**src/rtl/ldpc_info_blk_packer.sv**
```systemverilog
// Packs IN_W-bit input words into MAX_Z-bit LDPC information sub-blocks of a
// per-codeword lifting size Z, with a one-deep output register and backpressure.
module ldpc_info_blk_packer #(
    parameter int MAX_Z            = 81,
    parameter int NUM_Z            = 3,
    parameter int Z_VALUES [NUM_Z] = '{27, 54, 81},
    parameter int NUM_INFO_BLKS    = 20,
    parameter int IN_W             = 9
) (
    input  logic                             clk,
    input  logic                             rst,
    input  logic [NUM_Z-1:0]                 cfg_z_sel,
    input  logic                             s_valid,
    output logic                             s_ready,
    input  logic [IN_W-1:0]                  s_data,
    output logic                             m_valid,
    input  logic                             m_ready,
    output logic [MAX_Z-1:0]                 m_data,
    output logic [$clog2(NUM_INFO_BLKS)-1:0] m_blk_idx,
    output logic                             m_first,
    output logic                             m_last,
    output logic [NUM_Z-1:0]                 m_z_sel,
    output logic                             cfg_err
);
    localparam int WPB_MAX = MAX_Z / IN_W;
    localparam int WW      = $clog2(WPB_MAX + 1);
    localparam int BW      = $clog2(NUM_INFO_BLKS);
    localparam logic [BW-1:0] LAST_BLK = BW'(NUM_INFO_BLKS - 1);

    typedef enum logic [1:0] {IDLE, FILL, STALL} state_t;
    state_t r_state, w_state_nxt;

    logic [NUM_Z-1:0] r_zsel;
    logic [WW-1:0]    r_wpb, r_wcnt;
    logic [BW-1:0]    r_bcnt;
    logic [MAX_Z-1:0] r_fill;
    logic             r_mvalid, r_mfirst, r_mlast, r_cfg_err;
    logic [MAX_Z-1:0] r_mdata;
    logic [BW-1:0]    r_midx;
    logic [NUM_Z-1:0] r_mzsel;

    logic             w_cfg_ok, w_idle, w_acc, w_lastw, w_out_free;
    logic             w_xfer_fill, w_xfer_stall, w_load, w_ld_last;
    logic [WW-1:0]    w_cfg_wpb, w_w, w_wpb;
    logic [BW-1:0]    w_blk, w_ld_blk, w_blk_nxt;
    logic [NUM_Z-1:0] w_zsel, w_ld_zsel;
    logic [MAX_Z-1:0] w_fill_wr, w_ld_data;

    always_comb begin
        w_cfg_ok  = (cfg_z_sel != '0) && ((cfg_z_sel & (cfg_z_sel - NUM_Z'(1))) == '0);
        w_cfg_wpb = '0;
        for (int i = 0; i < NUM_Z; i++)
            if (cfg_z_sel[i]) w_cfg_wpb = WW'(Z_VALUES[i] / IN_W);
    end

    // In IDLE the accepted word is word 0 of block 0 under the live cfg_z_sel.
    assign w_idle  = (r_state == IDLE);
    assign s_ready = !rst && ((r_state == FILL) || (w_idle && w_cfg_ok));
    assign w_acc   = s_valid && s_ready;
    assign w_w     = w_idle ? '0 : r_wcnt;
    assign w_wpb   = w_idle ? w_cfg_wpb : r_wpb;
    assign w_blk   = w_idle ? '0 : r_bcnt;
    assign w_zsel  = w_idle ? cfg_z_sel : r_zsel;
    assign w_lastw = ((w_w + WW'(1)) == w_wpb);

    // Word 0 clears the fill so bits at and above Z stay zero.
    always_comb begin
        w_fill_wr = (w_w == '0) ? '0 : r_fill;
        for (int k = 0; k < WPB_MAX; k++)
            if (w_w == WW'(k)) w_fill_wr[k*IN_W +: IN_W] = s_data;
    end

    assign w_out_free   = !r_mvalid || m_ready;
    assign w_xfer_fill  = w_acc && w_lastw && w_out_free;
    assign w_xfer_stall = (r_state == STALL) && m_ready;
    assign w_load       = w_xfer_fill || w_xfer_stall;
    assign w_ld_data    = w_xfer_stall ? r_fill : w_fill_wr;
    assign w_ld_blk     = w_xfer_stall ? r_bcnt : w_blk;
    assign w_ld_zsel    = w_xfer_stall ? r_zsel : w_zsel;
    assign w_ld_last    = (w_ld_blk == LAST_BLK);
    assign w_blk_nxt    = w_ld_last ? '0 : w_ld_blk + BW'(1);

    always_comb begin
        w_state_nxt = r_state;
        case (r_state)
            IDLE, FILL: begin
                if (w_acc) begin
                    if (!w_lastw)        w_state_nxt = FILL;
                    else if (w_out_free) w_state_nxt = w_ld_last ? IDLE : FILL;
                    else                 w_state_nxt = STALL;
                end
            end
            STALL:   if (m_ready) w_state_nxt = w_ld_last ? IDLE : FILL;
            default: w_state_nxt = IDLE;
        endcase
    end

    always_ff @(posedge clk or posedge rst) begin
        if (rst) r_state <= IDLE;
        else     r_state <= w_state_nxt;
    end

    always_ff @(posedge clk or posedge rst) begin
        if (rst) begin
            r_zsel <= '0;
            r_wpb  <= '0;
            r_wcnt <= '0;
            r_bcnt <= '0;
            r_fill <= '0;
        end else begin
            if (w_acc) begin
                if (w_idle) begin
                    r_zsel <= cfg_z_sel;
                    r_wpb  <= w_cfg_wpb;
                end
                r_fill <= w_fill_wr;
                if (w_lastw) begin
                    r_wcnt <= '0;
                    r_bcnt <= w_out_free ? w_blk_nxt : w_blk;
                end else begin
                    r_wcnt <= w_w + WW'(1);
                    r_bcnt <= w_blk;
                end
            end
            if (w_xfer_stall) r_bcnt <= w_blk_nxt;
        end
    end

    always_ff @(posedge clk or posedge rst) begin
        if (rst) begin
            r_mvalid <= 1'b0;
            r_mdata  <= '0;
            r_midx   <= '0;
            r_mfirst <= 1'b0;
            r_mlast  <= 1'b0;
            r_mzsel  <= '0;
        end else if (w_load) begin
            r_mvalid <= 1'b1;
            r_mdata  <= w_ld_data;
            r_midx   <= w_ld_blk;
            r_mfirst <= (w_ld_blk == '0);
            r_mlast  <= w_ld_last;
            r_mzsel  <= w_ld_zsel;
        end else if (m_ready) begin
            r_mvalid <= 1'b0;
        end
    end

    always_ff @(posedge clk or posedge rst) begin
        if (rst) r_cfg_err <= 1'b0;
        else     r_cfg_err <= w_idle && s_valid && !w_cfg_ok;
    end

    assign m_valid   = r_mvalid;
    assign m_data    = r_mdata;
    assign m_blk_idx = r_midx;
    assign m_first   = r_mfirst;
    assign m_last    = r_mlast;
    assign m_z_sel   = r_mzsel;
    assign cfg_err   = r_cfg_err;
endmodule

```
**config.mk**
```make
export PLATFORM = ihp-sg13g2
export DESIGN_NAME = ldpc_info_blk_packer
export DESIGN_NICKNAME = d
export VERILOG_FILES = /design/src/rtl/ldpc_info_blk_packer.sv
export SDC_FILE = /design/constraint.sdc
export NUM_CORES = 1
export LEC_CHECK = 0
export BUFFER_PORTS_ARGS = -buffer_cell sg13g2_buf_2
export CAP_MARGIN = 30
export CORE_MARGIN = 24
export CORE_UTILIZATION = 35
export DETAILED_ROUTE_END_ITERATION = 8
export PLACE_DENSITY_LB_ADDON = 0.2
export SLEW_MARGIN = 10
export SYNTH_ARGS = -nofsm -noshare
export SYNTH_HDL_FRONTEND = slang
export SYNTH_SLANG_ARGS = --single-unit
```
**constraint.sdc**
```tcl
create_clock -name clk -period 6.53 [get_ports clk]
set_input_delay 1.959 -clock clk [delete_from_list [all_inputs] [get_ports clk]]
set_output_delay 1.959 -clock clk [all_outputs]
set_load 0.03 [all_outputs]
```
Yosys cells after proc, flatten, opt, wreduce, memory -nomap -nowiden
Index checks and enable logic that the tools add are counted.
{ "word_totals": {"reg_bits": 192, "input_bits": 16, "output_inout_bits": 94, "word_cells": 89} }
{ "op_classes": {"add_sub_neg": 3, "n_eq_ne": 14, "muxes": 34, "n_bitwise": 1, "reduce_logical": 24} }
{ "op_table": {"columns": ["cell", "n"], "rows": [
  ["$mux 81", 2],
  ["$mux 9", 9],
  ["$mux 5", 7],
  ["$mux 4", 5],
  ["$eq 4x3->1 const B", 4],
  ["$mux 2", 5],
  ["$logic_and 1x1->1", 9],
  ["$eq 4x2->1 const B", 2],
  ["$mux 3", 2],
  ["$add 5x1->5 const B", 1],
  ["$eq 5x5->1 const B", 1],
  ["$logic_not 5->1", 1],
  ["$add 4x1->4 const B", 1],
  ["$eq 4x1->1 const B", 1],
  ["$eq 4x4->1", 1],
  ["$eq 4x4->1 const B", 1],
  ["$logic_not 4->1", 1],
  ["$ne 2x2->1 const B", 2],
  ["$pmux 2 s2", 1],
  ["$reduce_bool 2->1", 2],
  ["$and 3x3->3", 1],
  ["$logic_not 1->1", 3],
  ["$logic_not 3->1", 1],
  ["$logic_or 1x1->1", 3],
  ["8 further kinds", 10]
]} }

Depth between registers and ports, before layout
Gate-level depths: netlist (run 1).
{ "logic_depth": {"word_depth": 12, "ltp_mapped": 11, "ltp_nobuf": 6} }

Worst setup path before layout (run 1)
Ideal clock, no wire load.
{ "synth_timing": {"kind": "input to output", "startpoint": "input port cfg_z_sel[1]", "endpoint": "output port s_ready", "t_arrival_ps": 2526, "required_time_ps": 4571, "slack_ps": 2045, "cell_stages": 6, "n_path_buf": 1, "path_cell_list": "or2_1 > buf_2 > a21oi_1 > a21oi_1 > nor2_1 > nor2b_1"} }
{ "synth_between": {"elab_chain_len": 7, "word_cells_on_any_way": 8, "classes_between": "add/sub: 1; bitwise: 1; reduce/logical: 6"} }
{ "synth_rtl": {"columns": ["item", "line_no", "source"], "rows": [
  ["from (decl)", "12", "input logic [NUM_Z-1:0] cfg_z_sel,"],
  ["$sub 3x1->3", "50", "w_cfg_ok = (cfg_z_sel != '0) && ((cfg_z_sel & (cfg_z_sel - NUM_Z'(1))) == '0);"],
  ["$and 3x3->3", "50", null],
  ["$logic_not 3->1", "50", null],
  ["$logic_and 1x1->1 (*)", "50", null],
  ["$logic_and 1x1->1 (*)", "58", "assign s_ready = !rst && ((r_state == FILL) || (w_idle && w_cfg_ok));"],
  ["$logic_or 1x1->1 (*)", "58", null],
  ["$logic_and 1x1->1 (*)", "58", null],
  ["to (decl)", "14", "output logic s_ready,"]
]} }
Every way passes the cells marked *; elsewhere a longest branch is shown, timed or not.

Worst setup path in the final report (run 1)
{ "layout_timing": {"startpoint": "input port cfg_z_sel[0]", "endpoint": "output port s_ready"} }
Same word-level chain as after synthesis.

==> flow_metrics.py, run 1 <==
metrics = {
    "setup_path": {
        "path_class": "in -> out",
        "path_cells": "buf_2 -> or2_1 -> a21oi_1 -> a21oi_1 -> nor2_1 -> nor2b_1 -> buf_2",
        "r2r_start": "r_wcnt[1]",
        "worst-path-buf-inv": 2,
        "rrSetupSlack_ns": 3.98,
        "crit_path_end_kind": "output port",
        "r2r_cells": 11,
        "worst-path-max-fanout": 5,
        "worstPathRequired_ns": 4.57,
        "cpPeakStageDelay_ns": 0.12,
        "crit_path_top_delay_cell": "or2_1",
        "cp-start-kind": "input pin",
        "worst_r2r_endpoint": "m_data[53]",
        "arrival_ns": 2.63,
        "critical_path_depth": 7,
        "crit_family": "simple AND/OR/NAND/NOR gates",
    },
    "route": {
        "wl_metal3_um": 17200,
        "num_vias": 6850,
        "drc": 0,
        "dr.pass1.iters": 6,
        "drtAntennaViolNets": 0,
        "drt-vias-per-instance": 6.34,
        "drt_iter0_drc": 238,
        "drt-total-wl_um": 35500,
        "wl_metal2_um": 17600,
        "wl_per_cell_um": 32.9,
        "metal4_length_um": 644,
    },
    "logic_synthesis": {
        "synth_cells": 876,
        "seq_area_frac_synth_pct": 55.6,
        "avgSynthCellArea_sq_um": 19.3,
        "synth_seq_cells": 192,
        "synth.largest_area_cell": "dfrbpq_1",
        "syn-cell-area_sq_um": 16900,
        "synth_top_area_share_pct": 55.6,
        "synth_warnings": 1,
        "synthesis.nets": 892,
        "synth_cell_types": 31,
        "synthTopCellsByArea": "dfrbpq_1, mux2_1, a22oi_1",
    },
    "place": {
        "place.gp.congestion": 0.497,
        "dp.cells": 1032,
        "hpwl_um": 26500,
        "dp_worst_setup_slack_ns": 1.94,
        "port_buffers": 109,
    },
    "timing": {
        "setup_ws_ns": 1.94,
        "rsz0062_at_grt": "false",
        "fin_crit_ns": 4.59,
        "drv_slew": 0,
        "timing_hold_violations_final": 0,
        "fmax_mhz": 218,
        "drv_fanout": 1,
        "relSlewSlack_pct": 75.4,
        "skew_ns": 0.00573,
        "post-route-period-util_pct": 70.2,
        "worst_hold_slack_ns": 0.296,
        "tns_ns": 0,
        "worst_slew_pin_slew_ns": 0.616,
        "finalSetupViolations": 0,
    },
    "layout": {
        "fin_nets": 1099,
        "num_antenna_cells": 0,
        "fin_cells": 1081,
        "drive_above_1_share_pct": 15.4,
        "area_delta_synth_final_pct": 14.1,
        "fill_cells": 2886,
    },
    "run_status": {
        "violations": "fanout limit",
        "status": "finished with violations",
    },
    "floorplan": {
        "taps": 0,
        "die_h_um": 268,
        "start_util_pct": 35.7,
        "die_w_um": 268,
        "row_count": 57,
        "core_sq_um": 47400,
        "die_area_sq_um": 71800,
        "io_pins": 110,
    },
    "global_routing": {
        "grt_pass1_wl_um": 53500,
        "grt_use_total_pct": 6.49,
        "grt_max_degree": 17,
        "grt-ovfl-total": 0,
        "grt_pass1_vias": 7444,
        "antenna_found_initial": 0,
    },
    "hold_path": {
        "hold_depth": 2,
        "min-delay-start": "r_fill[39]",
        "hp-class": "reg -> reg",
        "hold_end": "r_fill[39]",
    },
    "cts": {
        "cts_hold_buffers": 0,
        "ctsHtreeMaxLevel": 5,
        "cts_tree": "done",
        "cts.sinks": 192,
        "postCtsResizedCells": 0,
        "clockRootBuffer": "buf_8",
        "numCtsBuffers": 49,
        "clock_latency_ns": 0.37,
        "postCtsSetupBuffers": 0,
        "cts.clk_slew.worst_paths_ns": 0.03,
        "cts_max_path_buffers": 3,
    },
    "flow_run": {
        "max_cap_viol_count": 0,
    },
    "pwr": {
        "power_density_nw_per_um2": 228,
        "p_leak_nw": 1870,
        "vdd_drop_max_v": 0.00187,
    },
}
[Yosys cell counts]
cell type  number
buf_1          39
dfrbpq_1      192
a21o_1         47
a221oi_1        3
buf_16          9
nand2_1        49
nor3_1         10
mux2_1        116
nor2b_1        46
and2_1          7
nor2_2          1
nand2b_1       11
nor2_1         27
buf_8           3
nand3b_1        2
nand2_2         2
and3_1          2
nand3_1        27
or2_1           6
inv_1          94
buf_4           4
nand4_1         2
o21ai_1        63
nor3_2          5
a22oi_1        68
a21oi_1        15
or3_1           2
a21oi_2         1
xnor2_1         4
xor2_1          3
buf_2          16
[worst max path at each step]
stage / from / to / slack [ns]
6_report: cfg_z_sel[0] / s_ready / 1.94
5_1_grt: cfg_z_sel[0] / s_ready / 1.85
4_1_cts: cfg_z_sel[0] / s_ready / 1.93
3_5_place_dp: cfg_z_sel[0] / s_ready / 1.94
3_3_place_gp: cfg_z_sel[0] / s_ready / 1.96
2_1_floorplan: rst / cfg_err / 1.11
[flip-flops by register name, indices dropped and copies added, names as in the netlist]
name,cells
m_data,81
r_fill,81
m_blk_idx,5
r_bcnt,5
r_wcnt,4
r_wpb,4
m_z_sel,3
r_zsel,3
r_state,2
cfg_err,1
m_first,1
m_last,1
m_valid,1
[power breakdown]
part | total [mW] | internal (mW) | switching [mW]
sequential | 2.29 | 2.16 | 0.135
combinational | 1.03 | 0.450 | 0.580
clock | 1.09 | 0.727 | 0.360
[per-stage QoR]
step                      instance area (sq um)  total power, mW  utilization (%)
after floorplan                           16900             3.06                -
after global placement                    17800             3.35             37.6
after detailed placement                  17800             3.35             37.6
after CTS                                 19300             4.45             40.8
after global routing                      19300             4.62             40.8
final                                     19300             4.41             40.8
[worst min-delay path: cells and delay by family, from the launching register on]
kind	cells	cell delay, ns
buffers and inverters	1	0.03
DFF	1	0.18
AOI/OAI and AO/OA	1	0.05
[layout by cell type (no fill, tap or decap), types with 11 or more instances in the layout]
cell type and count:
mux2_1 116, inv_1 94, a21o_1 47, o21ai_1 63, nand3_1 27, nor2_1 27
buf_2 109, buf_16 16, nand2_1 49, buf_8 33, a21oi_1 15, nand2b_1 11
dfrbpq_1 192, nor2b_1 46, a22oi_1 68, buf_1 118
[kinds of logic (layout without fill, tap and decap cells)]
kind of cell | after synthesis | count (layout) | share of synthesized area [%]
buffers and inverters | 165 | 370 | 8.73
XOR/XNOR | 7 | 7 | 0.600
AO/OA/AOI/OAI | 197 | 197 | 12.4
flip-flops | 192 | 192 | 55.6
multiplexers | 116 | 116 | 12.4
AND/OR/NAND/NOR | 199 | 199 | 10.2
[area by class of cell]
| cell class | count | area, sq um | share of cell area, % |
|---|---|---|---|
| clock buffers | 49 | 1500 | 7.79 |
| flip-flops and latches | 192 | 9410 | 48.7 |
| repair buffers | 227 | 1850 | 9.56 |
| inverters | 94 | 512 | 2.65 |
| multi-input cells | 519 | 6040 | 31.3 |
[layer usage]
| metal | part of all wire [%] | vias up | global-route usage [%] |
|---|---|---|---|
| Metal1 | - | 3545 | - |
| Metal2 | 50 | 3205 | 14.8 |
| Metal3 | 49 | 100 | 11.4 |
| Metal4 | 1.8 | 0 | 0.0715 |
| Metal5 | 0 | - | 0 |
Power figures use the tool's default switching activity.
==> run 2, diff against run 1 <==
==> constraint.sdc (replaced) <==
create_clock -name clk -period 4.5 [get_ports clk]
set_input_delay 1.35 -clock clk [delete_from_list [all_inputs] [get_ports clk]]
set_output_delay 1.35 -clock clk [all_outputs]
set_load 0.03 [all_outputs]
==> run 2 against run 1 <==
Compared with the run above: cell area about the same; critical endpoint unchanged; the flow still finishes with violations (fanout limit); core utilization barely moved; largest cell class unchanged; global-route usage rose by 0.12 points; sequential power rose by 45%; clock skew up 0.010 ns; register-to-register slack got worse by 1.7 ns; sequential share of layout area barely moved; highest routed layer unchanged; cell count about the same.
==> flow_metrics.py, run 2 (synthesis gave the netlist of run 1 again) <==
metrics = {
    "timing": {
        "fmax_mhz": 298,
        "timing_hold_violations_final": 0,
        "finalSetupViolations": 0,
        "relSlewSlack_pct": 82.2,
        "skew_ns": 0.0160,
        "tns_ns": 0,
        "fin_crit_ns": 3.36,
        "setup_ws_ns": 1.14,
        "drv_slew": 0,
        "rsz0062_at_grt": "false",
        "worst_slew_pin_slew_ns": 0.447,
        "drv_fanout": 1,
        "post-route-period-util_pct": 74.6,
    },
    "cts": {
        "cts_tree": "done",
        "postCtsSetupBuffers": 0,
        "clockRootBuffer": "buf_8",
        "cts.clk_slew.worst_paths_ns": 0.03,
        "cts_hold_buffers": 0,
        "numCtsBuffers": 49,
        "cts_max_path_buffers": 3,
        "cts.sinks": 192,
        "clock_latency_ns": 0.38,
        "postCtsResizedCells": 0,
        "ctsHtreeMaxLevel": 5,
    },
    "place": {
        "place.gp.congestion": 0.499,
        "postPlaceCellArea_sq_um": 17800,
        "hpwl_um": 27100,
        "dp_worst_setup_slack_ns": 1.15,
        "port_buffers": 109,
    },
    "setup_path": {
        "crit_path_top_delay_cell": "buf_2",
        "rrSetupSlack_ns": 2.25,
        "worst_r2r_endpoint": "m_data[48]",
        "worst-path-max-fanout": 5,
        "cpPeakStageDelay_ns": 0.13,
        "worst-path-buf-inv": 2,
        "path_cells": "buf_2 -> or2_1 -> a21oi_1 -> a21oi_1 -> nor2_1 -> nor2b_1 -> buf_2",
        "cp-startpoint": "cfg_z_sel[0]",
        "r2r_start": "r_wcnt[1]",
        "crit_family": "simple AND/OR/NAND/NOR gates",
        "worstPathRequired_ns": 3.15,
        "cp-start-kind": "input pin",
        "arrival_ns": 2.01,
        "path_class": "in -> out",
        "r2r_cells": 9,
        "crit_path_end_kind": "output port",
    },
    "pwr": {
        "swShare_pct": 24.6,
        "combPwrFrac_pct": 23.5,
        "power.share.sequential_pct": 51.8,
        "p_leak_nw": 1870,
        "internal-power_mw": 4.84,
        "vdd_drop_max_v": 0.00537,
        "power_density_nw_per_um2": 332,
        "p_clk_share_pct": 24.7,
        "netSwitchingPower_mw": 1.58,
    },
    "run_status": {
        "violations": "fanout limit",
        "status": "finished with violations",
    },
    "layout": {
        "final_cell_mix": "dfrbpq_1, buf_1, mux2_1",
        "drive_above_1_share_pct": 15.7,
        "layout_commonest_cell": "dfrbpq_1",
        "area_delta_synth_final_pct": 14.2,
        "fin_nets": 1100,
        "num_antenna_cells": 0,
        "fin_area_sq_um": 19300,
        "fill_cells": 2883,
        "utilization_pct": 40.8,
    },
    "flow_run": {
        "max_cap_viol_count": 0,
    },
    "global_routing": {
        "grt_pass1_wl_um": 54200,
        "grt_pass1_vias": 7522,
        "grt_use_total_pct": 6.62,
        "grt-ovfl-total": 0,
        "antenna_found_initial": 0,
        "grt_max_degree": 17,
    },
    "hold_path": {
        "hp-class": "reg -> reg",
        "hold_end": "r_fill[46]",
        "hold_depth": 2,
        "min-delay-start": "r_fill[46]",
    },
    "route": {
        "drt_iter0_drc": 289,
        "drtAntennaViolNets": 0,
        "num_vias": 6743,
        "drc": 0,
        "drt-total-wl_um": 36200,
        "dr.pass1.iters": 7,
        "drt-vias-per-instance": 6.23,
        "wl_per_cell_um": 33.4,
    },
    "floorplan": {
        "core_sq_um": 47400,
        "row_count": 57,
        "io_pins": 110,
        "die_area_sq_um": 71800,
        "die_h_um": 268,
        "die_w_um": 268,
        "taps": 0,
        "start_util_pct": 35.7,
    },
}
## run 2: cell types whose count changed in the layout (fill, tap and decap cells not counted), sizes merged
| cell | before | now |
|---|---|---|
| buf | 276 | 277 |
## run 2: final cells by class
cell class / count / area, sq um / share of cell area, %
inverter: 94 / 513 / 2.66
timing repair buffer: 228 / 1860 / 9.63
sequential: 192 / 9410 / 48.7
multi-input combinational: 519 / 6040 / 31.3
clock buffer: 49 / 1500 / 7.78
## run 2: stage by stage
step	power (mW)	std cells	hold slack [ns]
after floorplan	4.42	876	0.272
after global placement	4.86	1033	0.285
after detailed placement	4.87	1033	0.290
after CTS	6.48	1082	0.299
after global routing	6.72	1082	0.308
final	6.42	1082	0.298
## run 2: metal layers
layer / global-route usage [%] / vias to the layer above / routed length [um]
Metal5: 0 / - / 0
Metal4: 0.0775 / 0 / 600
Metal3: 11.6 / 83 / 17600
Metal2: 15.1 / 3126 / 17900
Metal1: - / 3534 / -
## run 2: power groups by stage
stage                     registers [mW]  logic [mW]  clock network, mW
final                               3.33        1.51               1.59
after global routing                3.37        1.67               1.68
after CTS                           3.33        1.53               1.61
after detailed placement            3.35        1.52                  0
after global placement              3.35        1.51                  0
after floorplan                     3.50       0.918                  0
## run 2: worst max-delay path by stage
stage / to / slack, ns / cells past startpoint
2_1_floorplan: s_ready / 1.23 / 6
3_3_place_gp: s_ready / 1.16 / 7
3_5_place_dp: s_ready / 1.15 / 7
4_1_cts: s_ready / 1.15 / 7
5_1_grt: s_ready / 1.04 / 7
6_report: s_ready / 1.14 / 7
## run 2: tightest hold or removal path, stage by stage, from the launching register on
cell	delay, ns
dfrbpq_1	0.17
a22oi_1	0.06
inv_1	0.03
